[src/rtl/muldiv_pkg.sv]
// Shared constants for the multi-cycle multiply/divide unit and its register-file neighbours.
package muldiv_pkg;

    typedef enum logic [2:0] {
        ST_IDLE  = 3'd0,
        ST_RUN   = 3'd1,
        ST_FIXUP = 3'd2,
        ST_WB_LO = 3'd3,
        ST_WB_R0 = 3'd4
    } state_e;

    localparam logic OP_MUL = 1'b0;
    localparam logic OP_DIV = 1'b1;

    // Write-port encodings shared with the register file and instruction decoder.
    localparam logic [1:0] RW_NONE = 2'b00;
    localparam logic [1:0] RW_R0   = 2'b01;
    localparam logic [1:0] RW_REG  = 2'b11;

    localparam logic [15:0] DIV0_QUOT = 16'hFFFF;

    localparam logic [4:0] LAST_ITER = 5'd15;

endpackage

[src/rtl/muldiv_unit.sv]
// Signed 16-bit multiply/divide: 16-cycle shift datapath on magnitudes, sign fixup,
// then two single-write cycles into the register file (dest word, then R0).
module muldiv_unit
    import muldiv_pkg::*;
#(
    parameter int DATA_W     = 16,
    parameter int REG_ADDR_W = 4
) (
    input  logic                  clk,
    input  logic                  reset,
    input  logic                  start,
    input  logic                  op,
    input  logic [DATA_W-1:0]     operand_a,
    input  logic [DATA_W-1:0]     operand_b,
    input  logic [REG_ADDR_W-1:0] dest_reg,
    output logic                  busy,
    output logic                  done,
    output logic                  div_by_zero,
    output logic [REG_ADDR_W-1:0] write_reg,
    output logic [DATA_W-1:0]     write_data,
    output logic [DATA_W-1:0]     r0,
    output logic [1:0]            reg_write
);

    localparam int W = DATA_W;
    localparam logic [W-1:0]   ONE_W  = {{(W-1){1'b0}}, 1'b1};
    localparam logic [2*W-1:0] ONE_2W = {{(2*W-1){1'b0}}, 1'b1};

    function automatic logic [W-1:0] neg_word(input logic [W-1:0] v, input logic neg);
        if (neg) begin
            return ~v + ONE_W;
        end else begin
            return v;
        end
    endfunction

    function automatic logic [2*W-1:0] neg_wide(input logic [2*W-1:0] v, input logic neg);
        if (neg) begin
            return ~v + ONE_2W;
        end else begin
            return v;
        end
    endfunction

    state_e                state_q;
    logic [4:0]            cnt_q;
    logic                  op_q;
    logic [REG_ADDR_W-1:0] dest_q;
    logic                  sign_a_q;
    logic                  sign_b_q;
    logic                  dz_q;
    logic [W-1:0]          mag_q;
    logic [2*W-1:0]        acc_q;
    logic [W-1:0]          res_hi_q;

    logic                  busy_q;
    logic                  done_q;
    logic                  dbz_q;
    logic [REG_ADDR_W-1:0] write_reg_q;
    logic [W-1:0]          write_data_q;
    logic [W-1:0]          r0_q;
    logic [1:0]            reg_write_q;

    // An unsigned W-bit magnitude holds 32768, so 0x8000 needs no special case here.
    logic [W-1:0]   mag_a_s;
    logic [W-1:0]   mag_b_s;
    logic [W:0]     mul_sum_s;
    logic [W:0]     div_top_s;
    logic           div_ge_s;
    logic [2*W-1:0] acc_step_s;
    logic [2*W-1:0] prod_s;
    logic [W-1:0]   fix_lo_s;
    logic [W-1:0]   fix_hi_s;

    // Operand magnitudes captured at start.
    always_comb begin
        mag_a_s = neg_word(operand_a, operand_a[W-1]);
        mag_b_s = neg_word(operand_b, operand_b[W-1]);
    end

    // One shift-add (MUL) or restoring-subtract (DIV) iteration on the shared accumulator.
    always_comb begin
        if (acc_q[0]) begin
            mul_sum_s = {1'b0, acc_q[2*W-1:W]} + {1'b0, mag_q};
        end else begin
            mul_sum_s = {1'b0, acc_q[2*W-1:W]};
        end
        div_top_s = acc_q[2*W-1:W-1];
        div_ge_s  = (div_top_s >= {1'b0, mag_q});
        if (op_q == OP_MUL) begin
            acc_step_s = {mul_sum_s, acc_q[W-1:1]};
        end else if (div_ge_s) begin
            acc_step_s = {div_top_s[W-1:0] - mag_q, acc_q[W-2:0], 1'b1};
        end else begin
            acc_step_s = {div_top_s[W-1:0], acc_q[W-2:0], 1'b0};
        end
    end

    // Sign fixup: remainder follows the dividend's sign (truncating division).
    always_comb begin
        prod_s = neg_wide(acc_q, sign_a_q ^ sign_b_q);
        if (op_q == OP_MUL) begin
            fix_lo_s = prod_s[W-1:0];
            fix_hi_s = prod_s[2*W-1:W];
        end else begin
            fix_lo_s = neg_word(acc_q[W-1:0], sign_a_q ^ sign_b_q);
            fix_hi_s = neg_word(acc_q[2*W-1:W], sign_a_q);
        end
    end

    // Control FSM with registered write-port outputs.
    always_ff @(posedge clk or negedge reset) begin
        if (!reset) begin
            state_q      <= ST_IDLE;
            cnt_q        <= 5'd0;
            op_q         <= OP_MUL;
            dest_q       <= {REG_ADDR_W{1'b0}};
            sign_a_q     <= 1'b0;
            sign_b_q     <= 1'b0;
            dz_q         <= 1'b0;
            mag_q        <= {W{1'b0}};
            acc_q        <= {(2*W){1'b0}};
            res_hi_q     <= {W{1'b0}};
            busy_q       <= 1'b0;
            done_q       <= 1'b0;
            dbz_q        <= 1'b0;
            write_reg_q  <= {REG_ADDR_W{1'b0}};
            write_data_q <= {W{1'b0}};
            r0_q         <= {W{1'b0}};
            reg_write_q  <= RW_NONE;
        end else begin
            case (state_q)
                ST_IDLE: begin
                    if (start) begin
                        op_q     <= op;
                        dest_q   <= dest_reg;
                        sign_a_q <= operand_a[W-1];
                        sign_b_q <= operand_b[W-1];
                        cnt_q    <= 5'd0;
                        busy_q   <= 1'b1;
                        if ((op == OP_DIV) && (operand_b == {W{1'b0}})) begin
                            dz_q         <= 1'b1;
                            res_hi_q     <= operand_a;
                            write_reg_q  <= dest_reg;
                            write_data_q <= DIV0_QUOT;
                            reg_write_q  <= RW_REG;
                            state_q      <= ST_WB_LO;
                        end else begin
                            dz_q    <= 1'b0;
                            state_q <= ST_RUN;
                            if (op == OP_MUL) begin
                                acc_q <= {{W{1'b0}}, mag_b_s};
                                mag_q <= mag_a_s;
                            end else begin
                                acc_q <= {{W{1'b0}}, mag_a_s};
                                mag_q <= mag_b_s;
                            end
                        end
                    end
                end
                ST_RUN: begin
                    acc_q <= acc_step_s;
                    cnt_q <= cnt_q + 5'd1;
                    if (cnt_q == LAST_ITER) begin
                        state_q <= ST_FIXUP;
                    end
                end
                ST_FIXUP: begin
                    res_hi_q     <= fix_hi_s;
                    write_reg_q  <= dest_q;
                    write_data_q <= fix_lo_s;
                    reg_write_q  <= RW_REG;
                    state_q      <= ST_WB_LO;
                end
                ST_WB_LO: begin
                    r0_q        <= res_hi_q;
                    reg_write_q <= RW_R0;
                    done_q      <= 1'b1;
                    dbz_q       <= dz_q;
                    state_q     <= ST_WB_R0;
                end
                ST_WB_R0: begin
                    reg_write_q <= RW_NONE;
                    done_q      <= 1'b0;
                    dbz_q       <= 1'b0;
                    busy_q      <= 1'b0;
                    state_q     <= ST_IDLE;
                end
                default: begin
                    reg_write_q <= RW_NONE;
                    done_q      <= 1'b0;
                    dbz_q       <= 1'b0;
                    busy_q      <= 1'b0;
                    state_q     <= ST_IDLE;
                end
            endcase
        end
    end

    assign busy        = busy_q;
    assign done        = done_q;
    assign div_by_zero = dbz_q;
    assign write_reg   = write_reg_q;
    assign write_data  = write_data_q;
    assign r0          = r0_q;
    assign reg_write   = reg_write_q;

endmodule

[config.mk]
export PLATFORM = ihp-sg13g2
export DESIGN_NAME = muldiv_unit
export DESIGN_NICKNAME = d
export VERILOG_FILES = /design/src/rtl/muldiv_pkg.sv /design/src/rtl/muldiv_unit.sv
export SDC_FILE = /design/constraint.sdc
export NUM_CORES = 1
export LEC_CHECK = 0
export BUFFER_PORTS_ARGS = -buffer_cell sg13g2_buf_1
export CAP_MARGIN = 20
export CORE_MARGIN = 25
export CORE_UTILIZATION = 35
export DETAILED_ROUTE_END_ITERATION = 10
export PLACE_DENSITY = 0.54
export SYNTH_ARGS = -nofsm -noshare
export SYNTH_HDL_FRONTEND = slang
export SYNTH_SLANG_ARGS = --single-unit
[constraint.sdc]
create_clock -name clk -period 2.4 [get_ports clk]
set_input_delay 0.24 -clock clk [delete_from_list [all_inputs] [get_ports clk]]
set_output_delay 0.24 -clock clk [all_outputs]
set_load 0.03 [all_outputs]
==> results of run 1 <==
## per-stage QoR
| step | util | power, mW |
|---|---|---|
| 6_report | 0.407 | 12.8 |
| 5_1_grt | 0.407 | 13.6 |
| 4_1_cts | 0.407 | 12.8 |
| 3_5_place_dp | 0.372 | 10.0 |
| 3_3_place_gp | 0.372 | 9.97 |
| 2_1_floorplan | - | 8.63 |
## layout make-up
| cell class | instances | share of cell area |
|---|---|---|
| inverter | 62 | 0.0189 |
| clock inverter | 7 | 0.00214 |
| multi-input combinational | 818 | 0.476 |
| clock buffer | 49 | 0.0844 |
| timing repair buffer | 208 | 0.0859 |
| sequential | 121 | 0.333 |
## power groups by stage
stage                     logic [mW]  registers (mW)  clock network (mW)
final                           5.43            4.56                2.80
after CTS                       5.45            4.57                2.82
after global routing            6.04            4.67                2.93
after floorplan                 4.10            4.54                   0
after detailed placement        5.41            4.59                   0
after global placement          5.39            4.57                   0
## worst register-to-register path, stage delays in order, from the launching register on
cell and delay (ps):
dfrbpq_1 250, a22oi_1 170, or4_1 170, nand4_1 270, a21oi_1 200, o21ai_1 140
nand4_1 70, nand3_1 320, nand4_1 140, nand4_1 130, nor3_1 130, o21ai_1 50
## worst max path at each step
stage / start / end / depth (start not counted)
3_5_place_dp: operand_b[0] / res_hi_q[14] / 13
2_1_floorplan: operand_b[0] / res_hi_q[14] / 13
5_1_grt: acc_q[17] / acc_q[29] / 11
3_3_place_gp: operand_b[0] / res_hi_q[14] / 13
6_report: acc_q[16] / acc_q[29] / 11
4_1_cts: acc_q[23] / acc_q[20] / 11
## layout by cell type (no fill, tap or decap), types with 13 or more instances in the layout
cell	n
nand4_1	13
a21oi_1	58
nor2b_1	31
buf_8	33
inv_1	69
dfrbpq_1	121
a221oi_1	18
mux2_1	39
nand2_1	141
or2_1	15
a22oi_1	48
nand2b_1	38
xor2_1	32
nor3_1	31
nor2_1	62
buf_16	16
xnor2_1	81
and2_1	19
buf_1	199
o21ai_1	128
## per-layer routing
layer / wire (um) / vias up / part of all wire
Metal2: 18700 / 3527 / 0.51
Metal1: - / 4127 / -
Metal3: 17500 / 94 / 0.48
Metal4: 589 / 0 / 0.016
Metal5: 0 / - / 0
## kinds of logic (layout without fill, tap and decap cells)
group / Yosys count / count (layout) / synth area share
compound gates: 264 / 264 / 0.168
xor+xnor: 113 / 113 / 0.105
buf+inv: 164 / 326 / 0.0792
flops: 121 / 121 / 0.379
mux: 39 / 39 / 0.0452
simple gates: 402 / 402 / 0.224
## cell usage after synthesis
cell      count  share of area
nand2_2       1        0.00070
o21ai_1     128          0.074
nor2_1       62          0.029
nor3_1       31          0.018
buf_2        18          0.010
nand2_1     141          0.065
and2_1       19          0.011
mux2_1       39          0.045
and3_1        4         0.0032
xor2_1       32          0.030
buf_8         3         0.0045
xnor2_1      81          0.075
nor2_2        2         0.0014
dfrbpq_1    121           0.38
nand2b_2      4         0.0037
a21oi_2       2         0.0019
inv_1        62          0.022
a21o_1       10         0.0081
nor2b_1      31          0.018
or4_1         4         0.0037
nand4_1      13         0.0090
nand2b_1     38          0.022
nor4_2        4         0.0056
a221oi_1     18          0.017
nand3b_1     10         0.0081
buf_1        70          0.032
or2_1        15         0.0087
and4_1        3         0.0028
a22oi_1      48          0.033
nor4_1        5         0.0035
a21oi_1      58          0.034
buf_4        11          0.010
nand3_1      10         0.0058
nor3_2        2         0.0021
or3_1         3         0.0024
==> flow_metrics.py, run 1 <==
metrics = {
    "drt": {
        "wl_um": 36700,
        "vias_per_cell": 6.12,
        "drc_errors": 0,
        "firstDrtPassIters": 4,
        "drt-initial-drc-count": 454,
        "via_count": 7748,
        "wl_per_cell_um": 29.0,
        "ant_nets": 0,
    },
    "pwr": {
        "p_clk_frac": 0.219,
        "seq_power_share": 0.356,
        "power.density_mw_per_mm2": 718,
        "power.switching_mw": 4.54,
        "peakVddDrop_mv": 12.5,
        "p_int_mw": 8.24,
        "combPwrFrac": 0.425,
        "leakagePower_nw": 1710,
        "swShare": 0.355,
    },
    "setup_path": {
        "required_ps": 2640,
        "cp_common_cell": "nand4_1",
        "r2r_end": "acc_q[29]",
        "r2r_slack_ps": 230,
        "arrival_ps": 2410,
        "reg2reg_from": "acc_q[16]",
        "path_max_fanout": 8,
        "cpPeakStageDelay_ps": 320,
        "critPathLaunchType": "flop",
        "cpMaxStageDelayCell": "nand3_1",
        "rr_worst_depth": 11,
        "critical_path.cell_chain": "a22oi_1, or4_1, nand4_1, a21oi_1, o21ai_1, nand4_1, nand3_1, nand4_1, nand4_1, nor3_1, o21ai_1",
        "crit_type": "reg2reg",
        "crit_buf_inv": 0,
        "end_kind": "flop",
        "path_delay_family": "simple AND/OR/NAND/NOR gates",
    },
    "timing": {
        "worst_slack_ps": 227,
        "setup_viol": 0,
        "skew_ps": 9.81,
        "drv_fanout": 1,
        "fin_setup_tns_ps": 0,
        "slew_headroom": 0.845,
        "hold-worst-slack_ps": 73.0,
        "worst_pin_slew_ps": 389,
        "timing.fmax_mhz": 460,
        "period_share": 0.905,
        "slew_viol_final": 0,
        "hold_viol_final": 0,
        "rsz0062_at_grt": "false",
        "min_period_ps": 2170,
    },
    "die": {
        "dieArea_mm2": 0.0683,
        "fp.dieW_um": 261,
        "start_util": 0.357,
        "die_h_um": 261,
        "std_cell_rows": 55,
        "io_pins": 81,
        "tap_cells": 0,
        "core_area_mm2": 0.0438,
    },
    "grt": {
        "grt_busiest_layer": "Metal2",
        "use_metal2": 0.166,
        "antenna_found_initial": 0,
        "grt_pass1_vias": 7999,
        "use_metal3": 0.123,
        "grt_pass1_wl_um": 56300,
        "grt_max_degree": 17,
        "grt-ovfl-total": 0,
        "grt_util_metal4": 0.000252,
        "gr-usage-all-layers": 0.0713,
    },
    "clock_network": {
        "ctsHoldBuffers": 0,
        "cts.path.max_buffers": 3,
        "cts_setup_buffers": 0,
        "clock-sinks": 121,
        "insertion_delay_ps": 370,
        "clk_pin_slew_ps": 30,
        "h-tree-depth": 5,
        "cts-resized-gates": 0,
        "clockRootBuffer": "buf_8",
        "numCtsBuffers": 49,
        "cts_tree": "done",
    },
    "synthesis": {
        "postSynthCellCount": 1103,
        "seq_area_frac_synth": 0.379,
        "avgSynthCellArea_um2": 14.2,
        "syn_area_mm2": 0.0156,
        "yosysWarnings": 1,
        "ys_ff_latch": 121,
        "synth_nets": 1143,
        "yosys.cell_types.count": 35,
    },
    "place": {
        "hpwl_um": 29300,
        "dp.cells": 1209,
        "gp_congestion": 0.517,
        "place_area_mm2": 0.0163,
        "dp_slack_ps": 147,
        "io_buffers": 80,
    },
    "final_layout": {
        "drive_above_1_share": 0.0577,
        "largest_reg_flops": 32,
        "multi_input_area_mm2": 0.00848,
        "final_area_mm2": 0.0178,
        "max_flop_register": "acc_q",
        "antenna_cells": 0,
        "fillerInstances": 2800,
        "nets": 1300,
        "register_area_mm2": 0.00593,
        "areaGrowthSynthToFinish_pct": 13.9,
        "fin_cells": 1265,
    },
    "run": {
        "cap_viol_max_count": 0,
    },
    "outcome": {
        "outcome": "finished with violations",
        "violations": "fanout limit",
    },
    "hold_path": {
        "min_path_cells": 2,
        "hold_path_class": "in2reg",
        "min_to": "dest_q[2]",
        "min_from": "dest_reg[2]",
    },
}
Power figures use the tool's default switching activity.
==> run 2, diff against run 1 <==
Settings changed: CAP_MARGIN 20 to not set.
Clock period 2.4 ns to 2.8 ns, I/O delays scaled along.
==> run 2 against run 1 <==
The flow still finishes with violations (fanout limit). Critical path depth up 1. Maximum frequency down 4.3%. Clock power down 15%. Design area down 0.57%. Via count up 1.1%. Die area unchanged. Core utilization down 0.23 points. Hold slack better by 41 ps. Register-to-register slack better by 300 ps. Critical path type unchanged.
==> flow_metrics.py, run 2 (same netlist as run 1, synthesis figures left out) <==
metrics = {
    "die": {
        "start_util": 0.357,
        "std_cell_rows": 55,
        "io_pins": 81,
        "tap_cells": 0,
        "fp.dieW_um": 261,
        "die_h_um": 261,
        "core_area_mm2": 0.0438,
        "dieArea_mm2": 0.0683,
    },
    "timing": {
        "timing.fmax_mhz": 440,
        "slew_viol_final": 0,
        "hold_viol_final": 0,
        "drv_fanout": 1,
        "fin_setup_tns_ps": 0,
        "slew_headroom": 0.827,
        "setup_viol": 0,
        "rsz0062_at_grt": "false",
        "skew_ps": 8.56,
        "min_period_ps": 2270,
        "period_share": 0.811,
        "worst_pin_slew_ps": 434,
    },
    "place": {
        "io_buffers": 80,
        "hpwl_um": 28700,
        "gp_congestion": 0.513,
    },
    "drt": {
        "drc_errors": 0,
        "wl_um": 36000,
        "ant_nets": 0,
        "wl_per_cell_um": 28.7,
        "drt-initial-drc-count": 371,
        "firstDrtPassIters": 5,
        "vias_per_cell": 6.25,
        "via_count": 7836,
    },
    "clock_network": {
        "insertion_delay_ps": 370,
        "ctsHoldBuffers": 0,
        "h-tree-depth": 5,
        "cts-resized-gates": 0,
        "clockRootBuffer": "buf_8",
        "cts_setup_buffers": 0,
        "cts.path.max_buffers": 3,
        "cts_tree": "done",
        "numCtsBuffers": 49,
        "clock-sinks": 121,
        "clk_pin_slew_ps": 30,
    },
    "setup_path": {
        "rr_worst_depth": 12,
        "path_max_fanout": 8,
        "end_kind": "flop",
        "r2r_slack_ps": 530,
        "r2r_end": "acc_q[20]",
        "arrival_ps": 2520,
        "critPathLaunchType": "flop",
        "reg2reg_from": "acc_q[19]",
        "required_ps": 3050,
        "crit_type": "reg2reg",
    },
    "hold_path": {
        "min_to": "dest_q[3]",
        "min_path_cells": 2,
        "min_from": "dest_reg[3]",
        "hold_path_class": "in2reg",
    },
    "run": {
        "cap_viol_max_count": 0,
    },
    "pwr": {
        "leakagePower_nw": 1720,
        "peakVddDrop_mv": 15.3,
        "power.density_mw_per_mm2": 616,
    },
    "grt": {
        "antenna_found_initial": 0,
        "gr-usage-all-layers": 0.0702,
        "grt-ovfl-total": 0,
        "use_metal3": 0.121,
        "grt_pass1_vias": 8040,
        "grt_max_degree": 17,
        "grt_pass1_wl_um": 55500,
        "use_metal2": 0.163,
        "grt_util_metal4": 0.00132,
        "grt_busiest_layer": "Metal2",
    },
    "final_layout": {
        "fin_util": 0.404,
        "fillerInstances": 2776,
        "drive_above_1_share": 0.0510,
        "final_common_cell": "buf_1",
        "largest_reg_flops": 32,
        "areaGrowthSynthToFinish_pct": 13.2,
        "nets": 1289,
        "register_area_mm2": 0.00593,
        "antenna_cells": 0,
        "max_flop_register": "acc_q",
        "multi_input_area_mm2": 0.00848,
        "mostFrequentLayoutCells": "197 x buf_1, 141 x nand2_1, 128 x o21ai_1",
    },
    "outcome": {
        "violations": "fanout limit",
        "outcome": "finished with violations",
    },
}
run 2: worst max-delay path by stage:
| stage | startpoint | to |
|---|---|---|
| after floorplan | operand_b[0] | res_hi_q[14] |
| after global placement | operand_b[0] | write_data[15] |
| after detailed placement | operand_b[0] | write_data[12] |
| after CTS | acc_q[19] | acc_q[20] |
| after global routing | acc_q[17] | acc_q[29] |
| final | acc_q[19] | acc_q[20] |
run 2: per-layer routing:
metal,vias to the layer above,wire (um)
Metal1,4111,-
Metal2,3563,17700
Metal3,158,17300
Metal4,4,989
Metal5,-,18
run 2: worst max-delay path: stages (launching register included):
cell and delay (ps):
dfrbpq_1 240, buf_1 170, nor2b_1 150, o21ai_1 90, a21oi_1 100, a21oi_1 150
and2_1 150, a221oi_1 210, or4_1 200, and2_1 260, mux2_1 220, a221oi_1 140
inv_1 50
run 2: metrics by stage:
stage | instances | power (mW) | cell area [um2] | setup WS, ps | hold slack (ps)
finish | 1254 | 10.9 | 17700 | 530 | 113
global route | 1254 | 11.6 | 17700 | 344 | 68.0
CTS | 1254 | 11.0 | 17700 | 526 | 71.6
detailed placement | 1198 | 8.53 | 16200 | 373 | 277
global placement | 1198 | 8.51 | 16200 | 430 | 276
floorplan | 1103 | 7.40 | 15600 | 854 | 262
run 2: layout make-up:
cell class / instances / area share
Sequential cell: 121 / 0.335
Multi-Input combinational cell: 818 / 0.479
Inverter: 62 / 0.0190
Clock buffer: 49 / 0.0849
Clock inverter: 7 / 0.00215
Timing Repair Buffer: 197 / 0.0807
run 2: power breakdown:
part / internal, mW / total (mW) / switching (mW)
sequential: 3.44 / 3.91 / 0.468
clock: 1.70 / 2.39 / 0.692
combinational: 1.90 / 4.61 / 2.71
==> run 3, diff against run 2 <==
Settings changed: ABC_AREA set to 1, PLACE_DENSITY 0.54 to 0.56.
Clock period 2.8 ns to 1.9 ns, I/O delays scaled along.
==> run 3 against run 2 <==
Core utilization rose by 7.4 points. Largest power group unchanged. The run ends with fanout limit, setup timing unresolved. Sequential share of layout area is 4.0 points lower. Hold slack got worse by 82 ps. Total power increased by 63%.
==> flow_metrics.py, run 3 <==
metrics = {
    "timing": {
        "timing.fmax_mhz": 407,
        "fin_setup_tns_ps": -13510,
        "rsz0062_at_grt": "true",
        "worst_pin_slew_ps": 380,
        "period_share": 1.29,
        "slew_headroom": 0.848,
        "hold_viol_final": 0,
        "min_period_ps": 2460,
        "drv_fanout": 1,
        "worst_slack_ps": -556,
        "skew_ps": 15.5,
        "setup_viol": 36,
        "slew_viol_final": 0,
    },
    "place": {
        "io_buffers": 80,
        "hpwl_um": 31800,
        "dp_slack_ps": -447,
        "gp_congestion": 0.514,
    },
    "clock_network": {
        "clk_pin_slew_ps": 20,
        "clockRootBuffer": "buf_8",
        "numCtsBuffers": 49,
        "insertion_delay_ps": 370,
        "h-tree-depth": 5,
        "cts_tree": "done",
        "cts.path.max_buffers": 3,
        "clock-sinks": 121,
    },
    "final_layout": {
        "antenna_cells": 0,
        "max_flop_register": "acc_q",
        "nets": 1668,
        "areaGrowthSynthToFinish_pct": 34.0,
        "fin_util": 0.478,
        "largest_reg_flops": 32,
        "drive_above_1_share": 0.122,
        "mostFrequentLayoutCells": "397 x buf_1, 208 x nand2_1, 172 x o21ai_1",
        "final_common_cell": "buf_1",
    },
    "drt": {
        "firstDrtPassIters": 4,
        "vias_per_cell": 5.69,
        "wl_per_cell_um": 25.2,
        "wl_um": 41200,
        "drt-initial-drc-count": 604,
        "ant_nets": 0,
        "via_count": 9298,
        "drc_errors": 0,
    },
    "grt": {
        "grt-ovfl-total": 0,
        "grt_max_degree": 17,
        "grt_pass1_vias": 9173,
        "gr-usage-all-layers": 0.0835,
        "grt_pass1_wl_um": 63300,
        "antenna_found_initial": 0,
    },
    "synthesis": {
        "synth_most_common_cell": "nand2_1",
        "synth_top_flop_cell": "dfrbpq_1",
        "seq_area_frac_synth": 0.394,
        "ys_ff_latch": 121,
        "yosysWarnings": 1,
        "synthTopCellsByArea": "dfrbpq_1 39%, nand2_1 12%, o21ai_1 10%, a21oi_1 6.2%, inv_1 5.3%",
        "postSynthCellCount": 1189,
        "syn_area_mm2": 0.0150,
        "avgSynthCellArea_um2": 12.6,
        "synth_nets": 1229,
        "synth_area_leader_cell": "dfrbpq_1",
        "synthTopCellsByCount": "241 x nand2_1, 172 x o21ai_1, 146 x inv_1",
        "yosys.cell_types.count": 31,
        "synth_top_area_frac": 0.394,
    },
    "setup_path": {
        "cpPeakStageDelay_ps": 230,
        "arrival_ps": 2700,
        "critPathLaunchType": "flop",
        "path_delay_family": "simple AND/OR/NAND/NOR gates",
        "cpMaxStageDelayCell": "dfrbpq_2",
        "crit_type": "reg2reg",
        "required_ps": 2140,
        "end_kind": "flop",
        "path_max_fanout": 4,
        "crit_buf_inv": 7,
    },
    "outcome": {
        "outcome": "finished with violations",
        "violations": "fanout limit, setup timing",
    },
    "pwr": {
        "power.density_mw_per_mm2": 881,
        "peakVddDrop_mv": 13.0,
        "p_total_mw": 17.7,
        "leakagePower_nw": 1490,
    },
    "die": {
        "std_cell_rows": 54,
        "tap_cells": 0,
        "core_area_mm2": 0.0421,
        "io_pins": 81,
        "start_util": 0.357,
        "fp.dieW_um": 257,
        "die_h_um": 257,
        "dieArea_mm2": 0.0662,
    },
    "run": {
        "cap_viol_max_count": 0,
    },
    "hold_path": {
        "hold_path_class": "in2reg",
    },
}
[run 3: path summary, 6_finish.rpt]
check                       startpoint          end  slack (ps)  depth (start not counted)
setup / recovery              acc_q[0]  res_hi_q[6]        -560                         25
hold / removal             dest_reg[2]    dest_q[2]          30                          3
setup reg to reg              acc_q[0]  res_hi_q[6]        -560                         25
hold reg to reg                  r0[6]        r0[6]         280                          2
max in group asynchronous        reset     acc_q[0]        1140                          4
min in group asynchronous        reset    dest_q[1]         120                          1
[run 3: layout make-up]
cell class / instances / area (um2)
inverters: 153 / 913
clock inverters: 7 / 38.1
flip-flops and latches: 121 / 5930
multi-input cells: 843 / 7850
clock buffers: 50 / 1510
repair buffers: 460 / 3900
fillers: 2586 / 22000
[run 3: metrics by stage]
step | cell area, um2 | hold slack [ps] | cells
after global routing | 20100 | 9.99 | 1634
after detailed placement | 17200 | 280 | 1458
final | 20100 | 31.4 | 1634
after floorplan | 15200 | 268 | 1189
after CTS | 19900 | 7.02 | 1652
after global placement | 17200 | 278 | 1458
[run 3: logic make-up after synthesis]
| family | after synthesis | synth area share |
|---|---|---|
| and+or+nand+nor | 452 | 0.238 |
| AOI/OAI and AO/OA | 324 | 0.204 |
| buffers and inverters | 225 | 0.0989 |
| DFF | 121 | 0.394 |
| xor gates and xnor gates | 66 | 0.0637 |
| muxes | 1 | 0.00121 |
[run 3: power by group]
part | switching (mW) | internal [mW]
clock network | 1.04 | 2.51
registers | 0.529 | 5.15
logic | 4.97 | 3.54
total | 6.54 | 11.2
[run 3: routing by layer]
| metal | track usage | vias to the layer above | wire length, um |
|---|---|---|---|
| Metal4 | 0.000660 | 0 | 1630 |
| Metal2 | 0.201 | 4192 | 20400 |
| Metal1 | - | 4857 | - |
| Metal3 | 0.139 | 249 | 19100 |
| Metal5 | 0 | - | 0 |
[run 3: worst register-to-register path: cells and delay by family (launching register included)]
kind	cells	stage delay, ps
compound gates	6	500
buf+inv	7	530
flops	1	230
simple gates	12	1090
[run 3: what timing repair did]
item / in CTS / in global routing
hold endpoints to repair: 2 / 0
pin swaps: 20 / 33
setup buffers: 137 / 42
gates resized for setup: 36 / 60
endpoints found under the setup margin: 40 / 84
hold buffers: 2 / 0
